==> config.mk <==
export PLATFORM = asap7
export DESIGN_NAME = bp_fe_bht_ctrl
export DESIGN_NICKNAME = d
export VERILOG_FILES = /design/src/rtl/bp_fe_bht_ctrl.sv
export SDC_FILE = /design/constraint.sdc
export NUM_CORES = 1
export LEC_CHECK = 0
export BUFFER_PORTS_ARGS = -buffer_cell BUFx3_ASAP7_75t_R
export CAP_MARGIN = 10
export CORE_ASPECT_RATIO = 0.5
export CORE_MARGIN = 1.2
export CORE_UTILIZATION = 53
export CORNER = BC
export DETAILED_ROUTE_END_ITERATION = 6
export PLACE_DENSITY = 0.81
export REMOVE_ABC_BUFFERS = 1
export SYNTH_ARGS = -nofsm -noshare
export SYNTH_HDL_FRONTEND = slang
export SYNTH_SLANG_ARGS = --single-unit
==> constraint.sdc <==
# times in ps, capacitances in fF
create_clock -name clk_i -period 235 [get_ports clk_i]
set_input_delay 58.75 -clock clk_i [delete_from_list [all_inputs] [get_ports clk_i]]
set_output_delay 58.75 -clock clk_i [all_outputs]
set_load 1 [all_outputs]
==> src/rtl/bp_fe_bht_ctrl.sv <==
// Arbiter that sits in front of a branch history table. It walks an init over every
// entry, then shares the single BHT port between prediction reads and queued updates.
module bp_fe_bht_ctrl #(
    parameter int bht_idx_width_p = 10,
    parameter int fifo_els_p      = 4,
    parameter int starve_limit_p  = 3
) (
    input  logic                       clk_i,
    input  logic                       reset_n_i,
    input  logic                       init_i,

    input  logic                       r_v_i,
    input  logic [bht_idx_width_p-1:0] idx_r_i,
    output logic                       r_ready_o,
    output logic                       predict_v_o,
    output logic                       predict_o,

    input  logic                       w_v_i,
    input  logic [bht_idx_width_p-1:0] idx_w_i,
    input  logic                       correct_i,
    output logic                       w_ready_o,

    output logic                       bht_r_v_o,
    output logic                       bht_w_v_o,
    output logic                       bht_init_o,
    output logic [bht_idx_width_p-1:0] bht_idx_o,
    output logic                       bht_correct_o,
    input  logic                       bht_predict_i,

    output logic                       busy_o
);

    localparam int ptr_w_lp    = (fifo_els_p > 1) ? $clog2(fifo_els_p) : 1;
    localparam int cnt_w_lp    = ptr_w_lp + 1;
    localparam int starve_w_lp = (starve_limit_p > 0) ? $clog2(starve_limit_p + 1) : 1;
    localparam int ent_w_lp    = bht_idx_width_p + 1;

    typedef enum logic {
        S_INIT,
        S_RUN
    } state_e;

    state_e                     state_q, state_d;
    logic [bht_idx_width_p-1:0] wcnt_q, wcnt_d;
    logic [ptr_w_lp-1:0]        wr_ptr_q, wr_ptr_d;
    logic [ptr_w_lp-1:0]        rd_ptr_q, rd_ptr_d;
    logic [cnt_w_lp-1:0]        count_q, count_d;
    logic [starve_w_lp-1:0]     starve_q, starve_d;

    logic [ent_w_lp-1:0]        mem_q [fifo_els_p];
    logic [ent_w_lp-1:0]        head;

    logic full, empty, starve_ok;
    logic grant, push, pop, flush;

    assign full      = (count_q == cnt_w_lp'(fifo_els_p));
    assign empty     = (count_q == '0);
    assign starve_ok = (starve_q < starve_w_lp'(starve_limit_p));
    assign head      = mem_q[rd_ptr_q];

    always_comb begin
        state_d       = state_q;
        wcnt_d        = wcnt_q;
        wr_ptr_d      = wr_ptr_q;
        rd_ptr_d      = rd_ptr_q;
        count_d       = count_q;
        starve_d      = starve_q;
        grant         = 1'b0;
        push          = 1'b0;
        pop           = 1'b0;
        flush         = 1'b0;
        busy_o        = 1'b0;
        r_ready_o     = 1'b0;
        w_ready_o     = 1'b0;
        bht_r_v_o     = 1'b0;
        bht_w_v_o     = 1'b0;
        bht_init_o    = 1'b0;
        bht_idx_o     = '0;
        bht_correct_o = 1'b0;

        case (state_q)
            S_INIT: begin
                busy_o = 1'b1;
                // The reset term keeps the init strobe quiet while reset is held.
                bht_init_o = reset_n_i;
                bht_idx_o  = wcnt_q;
                wcnt_d     = wcnt_q + bht_idx_width_p'(1);
                if (init_i) begin
                    wcnt_d = '0;
                end else if (wcnt_q == {bht_idx_width_p{1'b1}}) begin
                    state_d = S_RUN;
                end
            end

            default: begin
                w_ready_o = !full;
                push      = w_v_i && !full;
                grant     = r_v_i && (empty || (starve_ok && !full));
                // Entries about to be flushed by a re-init are never sent to the table.
                pop       = !grant && !empty && !init_i;

                if (grant) begin
                    r_ready_o = 1'b1;
                    bht_r_v_o = 1'b1;
                    bht_idx_o = idx_r_i;
                end else if (pop) begin
                    bht_w_v_o     = 1'b1;
                    bht_idx_o     = head[ent_w_lp-1:1];
                    bht_correct_o = head[0];
                end

                wr_ptr_d = wr_ptr_q + ptr_w_lp'(push);
                rd_ptr_d = rd_ptr_q + ptr_w_lp'(pop);
                count_d  = count_q + cnt_w_lp'(push) - cnt_w_lp'(pop);

                if (pop) begin
                    starve_d = '0;
                end else if (!empty && starve_ok) begin
                    starve_d = starve_q + starve_w_lp'(1);
                end

                if (init_i) begin
                    flush    = 1'b1;
                    state_d  = S_INIT;
                    wcnt_d   = '0;
                    wr_ptr_d = '0;
                    rd_ptr_d = '0;
                    count_d  = '0;
                    starve_d = '0;
                end
            end
        endcase
    end

    assign predict_v_o = r_ready_o;
    assign predict_o   = bht_predict_i & r_ready_o;

    always_ff @(posedge clk_i or negedge reset_n_i) begin
        if (!reset_n_i) begin
            state_q  <= S_INIT;
            wcnt_q   <= '0;
            wr_ptr_q <= '0;
            rd_ptr_q <= '0;
            count_q  <= '0;
            starve_q <= '0;
        end else begin
            state_q  <= state_d;
            wcnt_q   <= wcnt_d;
            wr_ptr_q <= wr_ptr_d;
            rd_ptr_q <= rd_ptr_d;
            count_q  <= count_d;
            starve_q <= starve_d;
        end
    end

    // Payload storage carries no reset; occupancy is tracked by the pointers alone.
    always_ff @(posedge clk_i) begin
        if (push && !flush) begin
            mem_q[wr_ptr_q] <= {idx_w_i, correct_i};
        end
    end

endmodule

# ---- Yosys cells after proc, flatten, opt, wreduce, memory -nomap -nowiden
# Memory sizes are Yosys's and may differ from the RTL's.
# Cells that the tools add are included.
# W data, S select, Z words.
dict set report word_totals {
  elab_cells 66
  inputBits 27
  out_inout_bits 19
  memories 1
  ram_bits 44
  regBits 20
}
dict set report op_classes {
  add_sub_neg 6
  n_lt_le_gt_ge 1
  n_mux 32
  bitwise_logic 1
  n_reduce_logical 16
  eq_ne 3
}
# name depth width rd rd_clocked_by_memory_dff write_ports line_no
set mem_list {}
lappend mem_list {mem_q 4 11 1 0 1 50} ;# logic [ent_w_lp-1:0] mem_q [fifo_els_p];
# op n
set op_table {}
lappend op_table {{$mux W10} 6}
lappend op_table {{$mux W1} 20}
lappend op_table {{$add A10 B1 Y10 const B} 1}
lappend op_table {{$eq A10 B10 Y1 const B} 1}
lappend op_table {{$mux W2} 5}
lappend op_table {{$logic_and A1 B1 Y1} 7}
lappend op_table {{$logic_not A1 Y1} 5}
lappend op_table {{$add A2 B1 Y2} 2}
lappend op_table {{$add A3 B1 Y3} 1}
lappend op_table {{$eq A3 B3 Y1 const B} 1}
lappend op_table {{$logic_not A3 Y1} 1}
lappend op_table {{$mux W3} 1}
lappend op_table {{$reduce_bool A3 Y1} 1}
lappend op_table {{$sub A3 B1 Y3} 1}
lappend op_table {{$add A2 B1 Y2 const B} 1}
lappend op_table {{$lt A2 B2 Y1 const B} 1}
lappend op_table {{$ne A2 B2 Y1 const B} 1}
lappend op_table {{$reduce_and A2 Y1} 1}
lappend op_table {{$and A1 B1 Y1} 1}
lappend op_table {{$logic_or A1 B1 Y1} 1}

# ---- Logic depth before layout (Yosys ltp)
# Gate-level depths: netlist of run 1.
dict set report depth {
  depth_word 11
  ltp_mapped 9
}

# ---- Least setup slack after synthesis of run 1
# OpenSTA, ideal clock, no wires.
dict set report synth_path {
  path_kind {reg-to-reg}
  start {reg count_q[1]}
  end {reg count_q[2]}
  setup_time_ps 14.6
  n_path_buf 0
  arrival_time_ps 228.2
  path_slack_ps -7.8
  stages_incl_launch_ff 9
  required_time_ps 220.4
  path_cell_list {DFFASRHQNx1 AND3x1 AO21x1 AO221x1 OR2x4 FAx1 XNOR2x2 AO21x1 OA21x2}
}
dict set report synth_via {
  elab_chain_len 10
}
# element line_no
set synth_rtl {}
lappend synth_rtl {{start: declaration} 47} ;# logic [cnt_w_lp-1:0] count_q, count_d;
lappend synth_rtl {{start signal: assignment} 151} ;# count_q <= count_d;
lappend synth_rtl {{parallel branches: the longest is 8 deep, another holds $add A3 B1 Y3} -}
lappend synth_rtl {{$sub A3 B1 Y3 *} 114} ;# count_d = count_q + cnt_w_lp'(push) - cnt_w_lp'(pop);
lappend synth_rtl {{$mux W3 *} 122} ;# if (init_i) begin
# Mark *: on every way between the ends.
# A chain may end at the register's enable or synchronous reset.

# ---- Worst setup path after layout of run 1
dict set report layout_path {
  start {reg rd_ptr_q[1]}
  end {out bht_idx_o[1]}
}
dict set report layout_via {
  elab_chain_len 4
}
# element line_no
set layout_rtl {}
lappend layout_rtl {{start: declaration} 46} ;# logic [ptr_w_lp-1:0] rd_ptr_q, rd_ptr_d;
lappend layout_rtl {{start signal: assignment} 150} ;# rd_ptr_q <= rd_ptr_d;
lappend layout_rtl {{$mem_v2 Z4 W11} -}
lappend layout_rtl {{$mux W10} 106} ;# end else if (pop) begin
lappend layout_rtl {{$mux W10} 102} ;# if (grant) begin
lappend layout_rtl {{$mux W10} 81} ;# case (state_q)
lappend layout_rtl {{end: declaration} 26} ;# output logic [bht_idx_width_p-1:0] bht_idx_o,
# Every way passes these cells.

==> results of run 1 <==
[path summary, 6_finish.rpt]
kind	startpoint	to	slack, ps	cells after the start
min reg2reg	mem_q[0][7]	mem_q[0][7]	45	2
min	reset_n_i	wcnt_q[9]	25	2
max in group asynchronous	reset_n_i	wcnt_q[1]	195	2
max reg2reg	count_q[1]	count_q[2]	-7	9
max	rd_ptr_q[1]	bht_idx_o[1]	-43	7
min in group clk_i	idx_w_i[2]	mem_q[0][3]	34	3
[registers in the layout, indices dropped and copies added (netlist names)]
name / flops
wr_ptr_q: 2
rd_ptr_q: 2
state_q: 1
wcnt_q: 10
mem_q: 44
count_q: 3
starve_q: 2
[synth_stat cells (4+ instances only)]
cell         instances  area share
AND2x2              11       0.019
AND3x1              53       0.092
AO21x1              68        0.12
AO222x2              8       0.028
BUFx2               21       0.030
BUFx3                8       0.014
DFFASRHQNx1         20        0.15
DFFHQNx1            44        0.25
INVx1               64       0.056
NAND2x1             25       0.043
NOR2x1              11       0.019
OA211x2             17       0.039
OA21x2               7       0.014
OAI21x1              9       0.021
OR2x2                4      0.0069
OR3x1                6       0.010
OR4x1                6       0.012
XNOR2x2              5       0.016
[report_power, final]
| group | total (mW) | switching [mW] | leakage, nW | internal [mW] |
|---|---|---|---|---|
| Sequential | 0.399 | 0.0127 | 9.34 | 0.386 |
| Clock | 0.285 | 0.148 | 1.15 | 0.137 |
| Combinational | 0.171 | 0.0872 | 29.4 | 0.0838 |
| Total | 0.855 | 0.248 | 39.9 | 0.607 |
[what timing repair did]
action | in CTS | in global routing
gates cloned | 2 | 1
hold buffers | 0 | 0
setup buffers | 9 | 0
gates resized for setup | 7 | 1
setup endpoints to repair | 17 | 17
pin swaps | 9 | 2
[metrics by stage]
step	util	setup slack, ps
floorplan	-	-56.88
finish	0.6721	-43.48
CTS	0.6711	-41.85
detailed placement	0.6394	-7.507
global route	0.6721	-49.84
global placement	0.6394	-4.337
[worst reg2reg max path, delay by kind of cell (launching register included)]
kind / cells / stage delay [ps]
AND/OR/NAND/NOR: 2 / 43
AO/OA/AOI/OAI: 4 / 75
XOR/XNOR: 1 / 27
buffers and inverters: 1 / 14
adder cells (fa/ha/maj): 1 / 17
flip-flops: 1 / 55
[layout by cell type (no fill, tap or decap), types with 2 or more instances in the layout]
cell,count
TIEHIx1,20
AO221x2,2
OA211x2,18
BUFx6f,8
DFFASRHQNx1,20
AO222x2,8
INVx3,3
OR5x1,2
OR3x1,6
NAND2x1,25
OAI21x1,9
INVx1,63
OA21x2,7
XNOR2x2,5
AO21x1,68
AO32x1,2
BUFx4,9
NOR2x1,11
AND3x1,52
OR2x2,4
OR4x1,6
AND2x2,10
DFFHQNx1,44
BUFx3,76
BUFx2,3
[area by class of cell]
cell class                      instances  area, um2
Clock buffer                           12      1.298
Clock inverter                          3     0.2187
Fill cell                             483      29.15
Inverter                               64      2.814
Multi-Input combinational cell        248      24.83
Sequential cell                        64      20.41
Tap cell                               48      1.400
Tie cell                               20     0.8748
Timing Repair Buffer                   85      7.888
[routing by layer]
metal  wire, um  vias up
M1            -     1529
M6            0        0
M5           31        0
M3          514      292
M2          398     2076
M4          142       36
M7            0        -
[cells by family after synthesis]
logic type,Yosys count,share of synthesized area
buf+inv,95,0.1057
simple gates,123,0.2212
compound gates,118,0.2470
flops,64,0.4053
xor+xnor,5,0.01592
other cells,1,0.0008686
fa+ha+maj,1,0.004053
==> out/summary.txt, run 1 <==
Initial Util: 0.5666
M2 usage: 0.2059
Routed vias: 3933
Critical Path AT: 220 ps
Total Neg Setup Slack: -543.2 ps
Tmin final: 278.5 ps
Critical path's largest stage delay: 43 ps
Nets: 520
First-pass GRT wire length: 1749 um
Final ANT Viol Nets: 0
Mapped cell area: 50.36 um2
Total track usage: 0.08978
Routability Congestion: 0.5644
CP Capture Type: primary output
Max-slew headroom: 0.7700
Die Y: 9.293 um
I/O pins: 46
Tot Pwr: 855.2 uW
Synth cell types: 33
Crit path cell chain: BUFx6f, BUFx6f, NAND2x1, OA211x2, AO21x1, AO222x2, BUFx3
Area grow syn2layout: 18.62%
CP bufs+invs: 3
Top_reg_cell synth: DFFHQNx1
Cts bufs inserted: 9
DRC violations left: 0
Seq cells post-synth: 64
GR Layer Usage M3: 0.1726
Synth async-reset ratio: 0.3125
Crit-path slowest cell: DFFASRHQNx1
Vias/cell: 7.230
Placed Cells: 517
Hold Crit Class: in -> async
Die Wd: 16.19 um
Total wire length: 1086 um
Synth Warn #: 1
CTS tree: built
DRT Pass-1 Iters: 4
WHS: 25.15 ps
Dpl cell area: 56.83 um2
Die area: 150.4 um2
ANT cells: 0
Clock sink count: 64
Critical path's most frequent cell: BUFx6f
Cell count after synthesis: 407
RSZ-0062 raised after global routing: yes
Post-Layout Cell Count: 544
Row count: 24
Fin crit share: 1.185
Pleak: 39.91 nW
GRT busiest layer: M2
Status: finished with violations
Worst Setup Path Type: reg -> out
Std-Cell Core Area: 88.88 um2
Clk buf depth: 2
Port Buf Inserts: 45
Design area: 59.73 um2
CP required: 176 ps
Syn_area_per_cell: 0.1237 um2
Max-cap violations: 0
Worst-path clk slew: 16 ps
Worst vdd ir: 0.004064 V
Crit path max-delay family: compound AO/OA/AOI/OAI gates
Setup Skew: 2.783 ps
Share of cells above drive strength 1: 0.3266
Final hold viol count: 0
Worst Tran Pin Value: 73.59 ps
Crit path max fanout: 18
Remaining Overflow, GRT: 0
Setup ws final: -43.48 ps
Pin count of the biggest net entering global routing: 23
Post-DP HPWL: 721.8 um
Failing checks: negative setup slack
Register area share after synthesis: 0.4053
Global routing usage on M4: 0.03382
Final setup vio count: 17
Startpoint Class: flip-flop
Pwr dens: 14320 nW/um2
Max Slew Vio Count: 0
Achievable Freq: 3591 MHz
CTS Root Cell: BUFx4
Vias in the first global route: 3652
H-tree depth: 3
Worst skew pair latency: 46 ps
DR WL/cell: 1.996 um
1st-iter DRT viols: 76
Power figures use the tool's default switching activity.
==> inputs of run 2 (changes only) <==
--- a/config.mk
+++ b/config.mk
@@ -7,12 +7,14 @@
 export LEC_CHECK = 0
 export BUFFER_PORTS_ARGS = -buffer_cell BUFx3_ASAP7_75t_R
 export CAP_MARGIN = 10
+export CELL_PAD_IN_SITES_DETAIL_PLACEMENT = 0
+export CELL_PAD_IN_SITES_GLOBAL_PLACEMENT = 2
 export CORE_ASPECT_RATIO = 0.5
 export CORE_MARGIN = 1.2
-export CORE_UTILIZATION = 53
+export CORE_UTILIZATION = 34
 export CORNER = BC
 export DETAILED_ROUTE_END_ITERATION = 6
-export PLACE_DENSITY = 0.81
+export PLACE_DENSITY = 0.8
 export REMOVE_ABC_BUFFERS = 1
 export SYNTH_ARGS = -nofsm -noshare
 export SYNTH_HDL_FRONTEND = slang
==> out/summary.txt, run 2 (synthesis gave the netlist of run 1 again) <==
Pwr dens: 15720 nW/um2
CP required: 176 ps
Status: finished with violations
Hold Crit Class: in -> async
Max-slew headroom: 0.7921
Final Core Density: 0.4347
Row count: 31
Most common cell after layout, fill and taps aside: BUFx3
CTS tree: built
Share of cells above drive strength 1: 0.3393
Filler cell count: 765
Failing checks: negative setup slack
Top flop regs: mem_q: 44 flops, wcnt_q: 10 flops, count_q: 3 flops
Final hold viol count: 0
Max reg flops: 44
Tmin final: 287.3 ps
DRT Pass-1 Iters: 3
Worst skew pair latency: 47 ps
Post-Layout Cell Count: 569
Clock sink count: 64
Cts bufs inserted: 9
Achievable Freq: 3481 MHz
Worst Tran Pin Value: 66.52 ps
Die area: 215.8 um2
Worst-path clk slew: 17 ps
Post-DP HPWL: 790.9 um
Setup Skew: 3.033 ps
RSZ-0062 raised after global routing: yes
DRC violations left: 0
Remaining Overflow, GRT: 0
Biggest register: mem_q
Routability Congestion: 0.5355
Register-to-Register Path Depth: 10
Max Slew Vio Count: 0
CP Launch Point: rd_ptr_q[1]
Placed Cells: 544
Routed vias: 3815
Startpoint Class: flip-flop
Die Y: 11.01 um
Worst Setup EP: bht_idx_o[3]
DR WL/cell: 2.056 um
Origin of the critical flop-to-flop path: count_q[0]
Nets: 530
Pin count of the biggest net entering global routing: 31
First-pass GRT wire length: 1790 um
Total track usage: 0.06596
Vias in the first global route: 3502
Setup ws final: -52.27 ps
Vias/cell: 6.705
Fin crit share: 1.222
Area grow syn2layout: 23.68%
CTS Root Cell: BUFx4
1st-iter DRT viols: 83
Tot Pwr: 979.3 uW
Worst Setup Path Type: reg -> out
Max-cap violations: 0
Total wire length: 1170 um
Pleak: 42.82 nW
Die Wd: 19.61 um
Final ANT Viol Nets: 0
Worst vdd ir: 0.003914 V
Clk buf depth: 2
CP Capture Type: primary output
H-tree depth: 3
Reg2reg end: count_q[2]
ANT cells: 0
Final setup vio count: 17
Critical Path AT: 229 ps
I/O pins: 46
Hold-fix buffers, CTS: 0
Crit path max fanout: 26
Port Buf Inserts: 45
Initial Util: 0.3515
Most frequent cells in the layout: BUFx3 (80), AO21x1 (68), INVx1 (63)
Reg-to-reg setup timing slack: -4 ps
Std-Cell Core Area: 143.3 um2
[run 2: cell types whose count changed in the layout (fill, tap and decap cells not counted), sizes merged]
| cell | previous run | this run |
|---|---|---|
| INV | 67 | 66 |
| BUF | 97 | 109 |
[run 2: power by group]
part | internal (mW) | switching (mW) | leakage, nW
clock | 0.239 | 0.161 | 1.96
sequential | 0.386 | 0.0135 | 9.34
combinational | 0.0919 | 0.0881 | 31.5
[run 2: worst min path at each step]
| stage | startpoint | endpoint | slack (ps) | depth (start not counted) |
|---|---|---|---|---|
| detailed placement | mem_q[0][5] | mem_q[0][5] | 44 | 2 |
| finish | reset_n_i | starve_q[0] | 22 | 2 |
| CTS | reset_n_i | wcnt_q[9] | 26 | 2 |
| floorplan | reset_n_i | count_q[0] | 42 | 0 |
| global placement | mem_q[0][5] | mem_q[0][5] | 44 | 2 |
| global route | reset_n_i | wcnt_q[9] | 22 | 2 |
[run 2: worst max-delay path, cell delays in order (launching register included)]
cell and delay, ps:
DFFASRHQNx1 44, BUFx10 24, BUFx3 22, OA211x2 22, AO21x1 20, AO222x2 29, BUFx3 14
[run 2: per-stage QoR]
| stage | setup WS (ps) | cell area [um2] | TNS [ps] | hold slack [ps] |
|---|---|---|---|---|
| floorplan | -56.88 | 48.67 | -2236 | 41.85 |
| global placement | -8.753 | 58.44 | -24.93 | 44.43 |
| detailed placement | -9.842 | 58.44 | -27.38 | 44.42 |
| CTS | -48.44 | 61.38 | -650.6 | 25.77 |
| global route | -55.66 | 62.29 | -784.3 | 21.95 |
| finish | -52.27 | 62.29 | -673.4 | 21.87 |
[run 2: what timing repair did]
action	CTS	global route
gates cloned	1	1
pin swaps	5	12
gates resized for setup	4	14
endpoints found under the setup margin	17	17
setup buffers	4	5
[run 2: final cells by class]
class / instances / area, um2 / share of cell area
tie: 20 / 0.8748 / 0.01404
clock buffer: 14 / 2.143 / 0.03441
tap: 62 / 1.808 / 0.02903
timing repair buffer: 95 / 9.215 / 0.1479
inverter: 64 / 2.814 / 0.04518
multi-input combinational: 248 / 24.87 / 0.3993
sequential: 64 / 20.41 / 0.3277
clock inverter: 2 / 0.1458 / 0.002341
[run 2: per-layer routing]
layer | wire length (um) | global-route usage | vias to the layer above
M2 | 536 | 0.1616 | 2084
M6 | 0 | 0 | 0
M1 | - | - | 1550
M5 | 40 | 0.01920 | 0
M4 | 68 | 0.02064 | 42
M3 | 524 | 0.1204 | 139
M7 | 0 | 0 | -
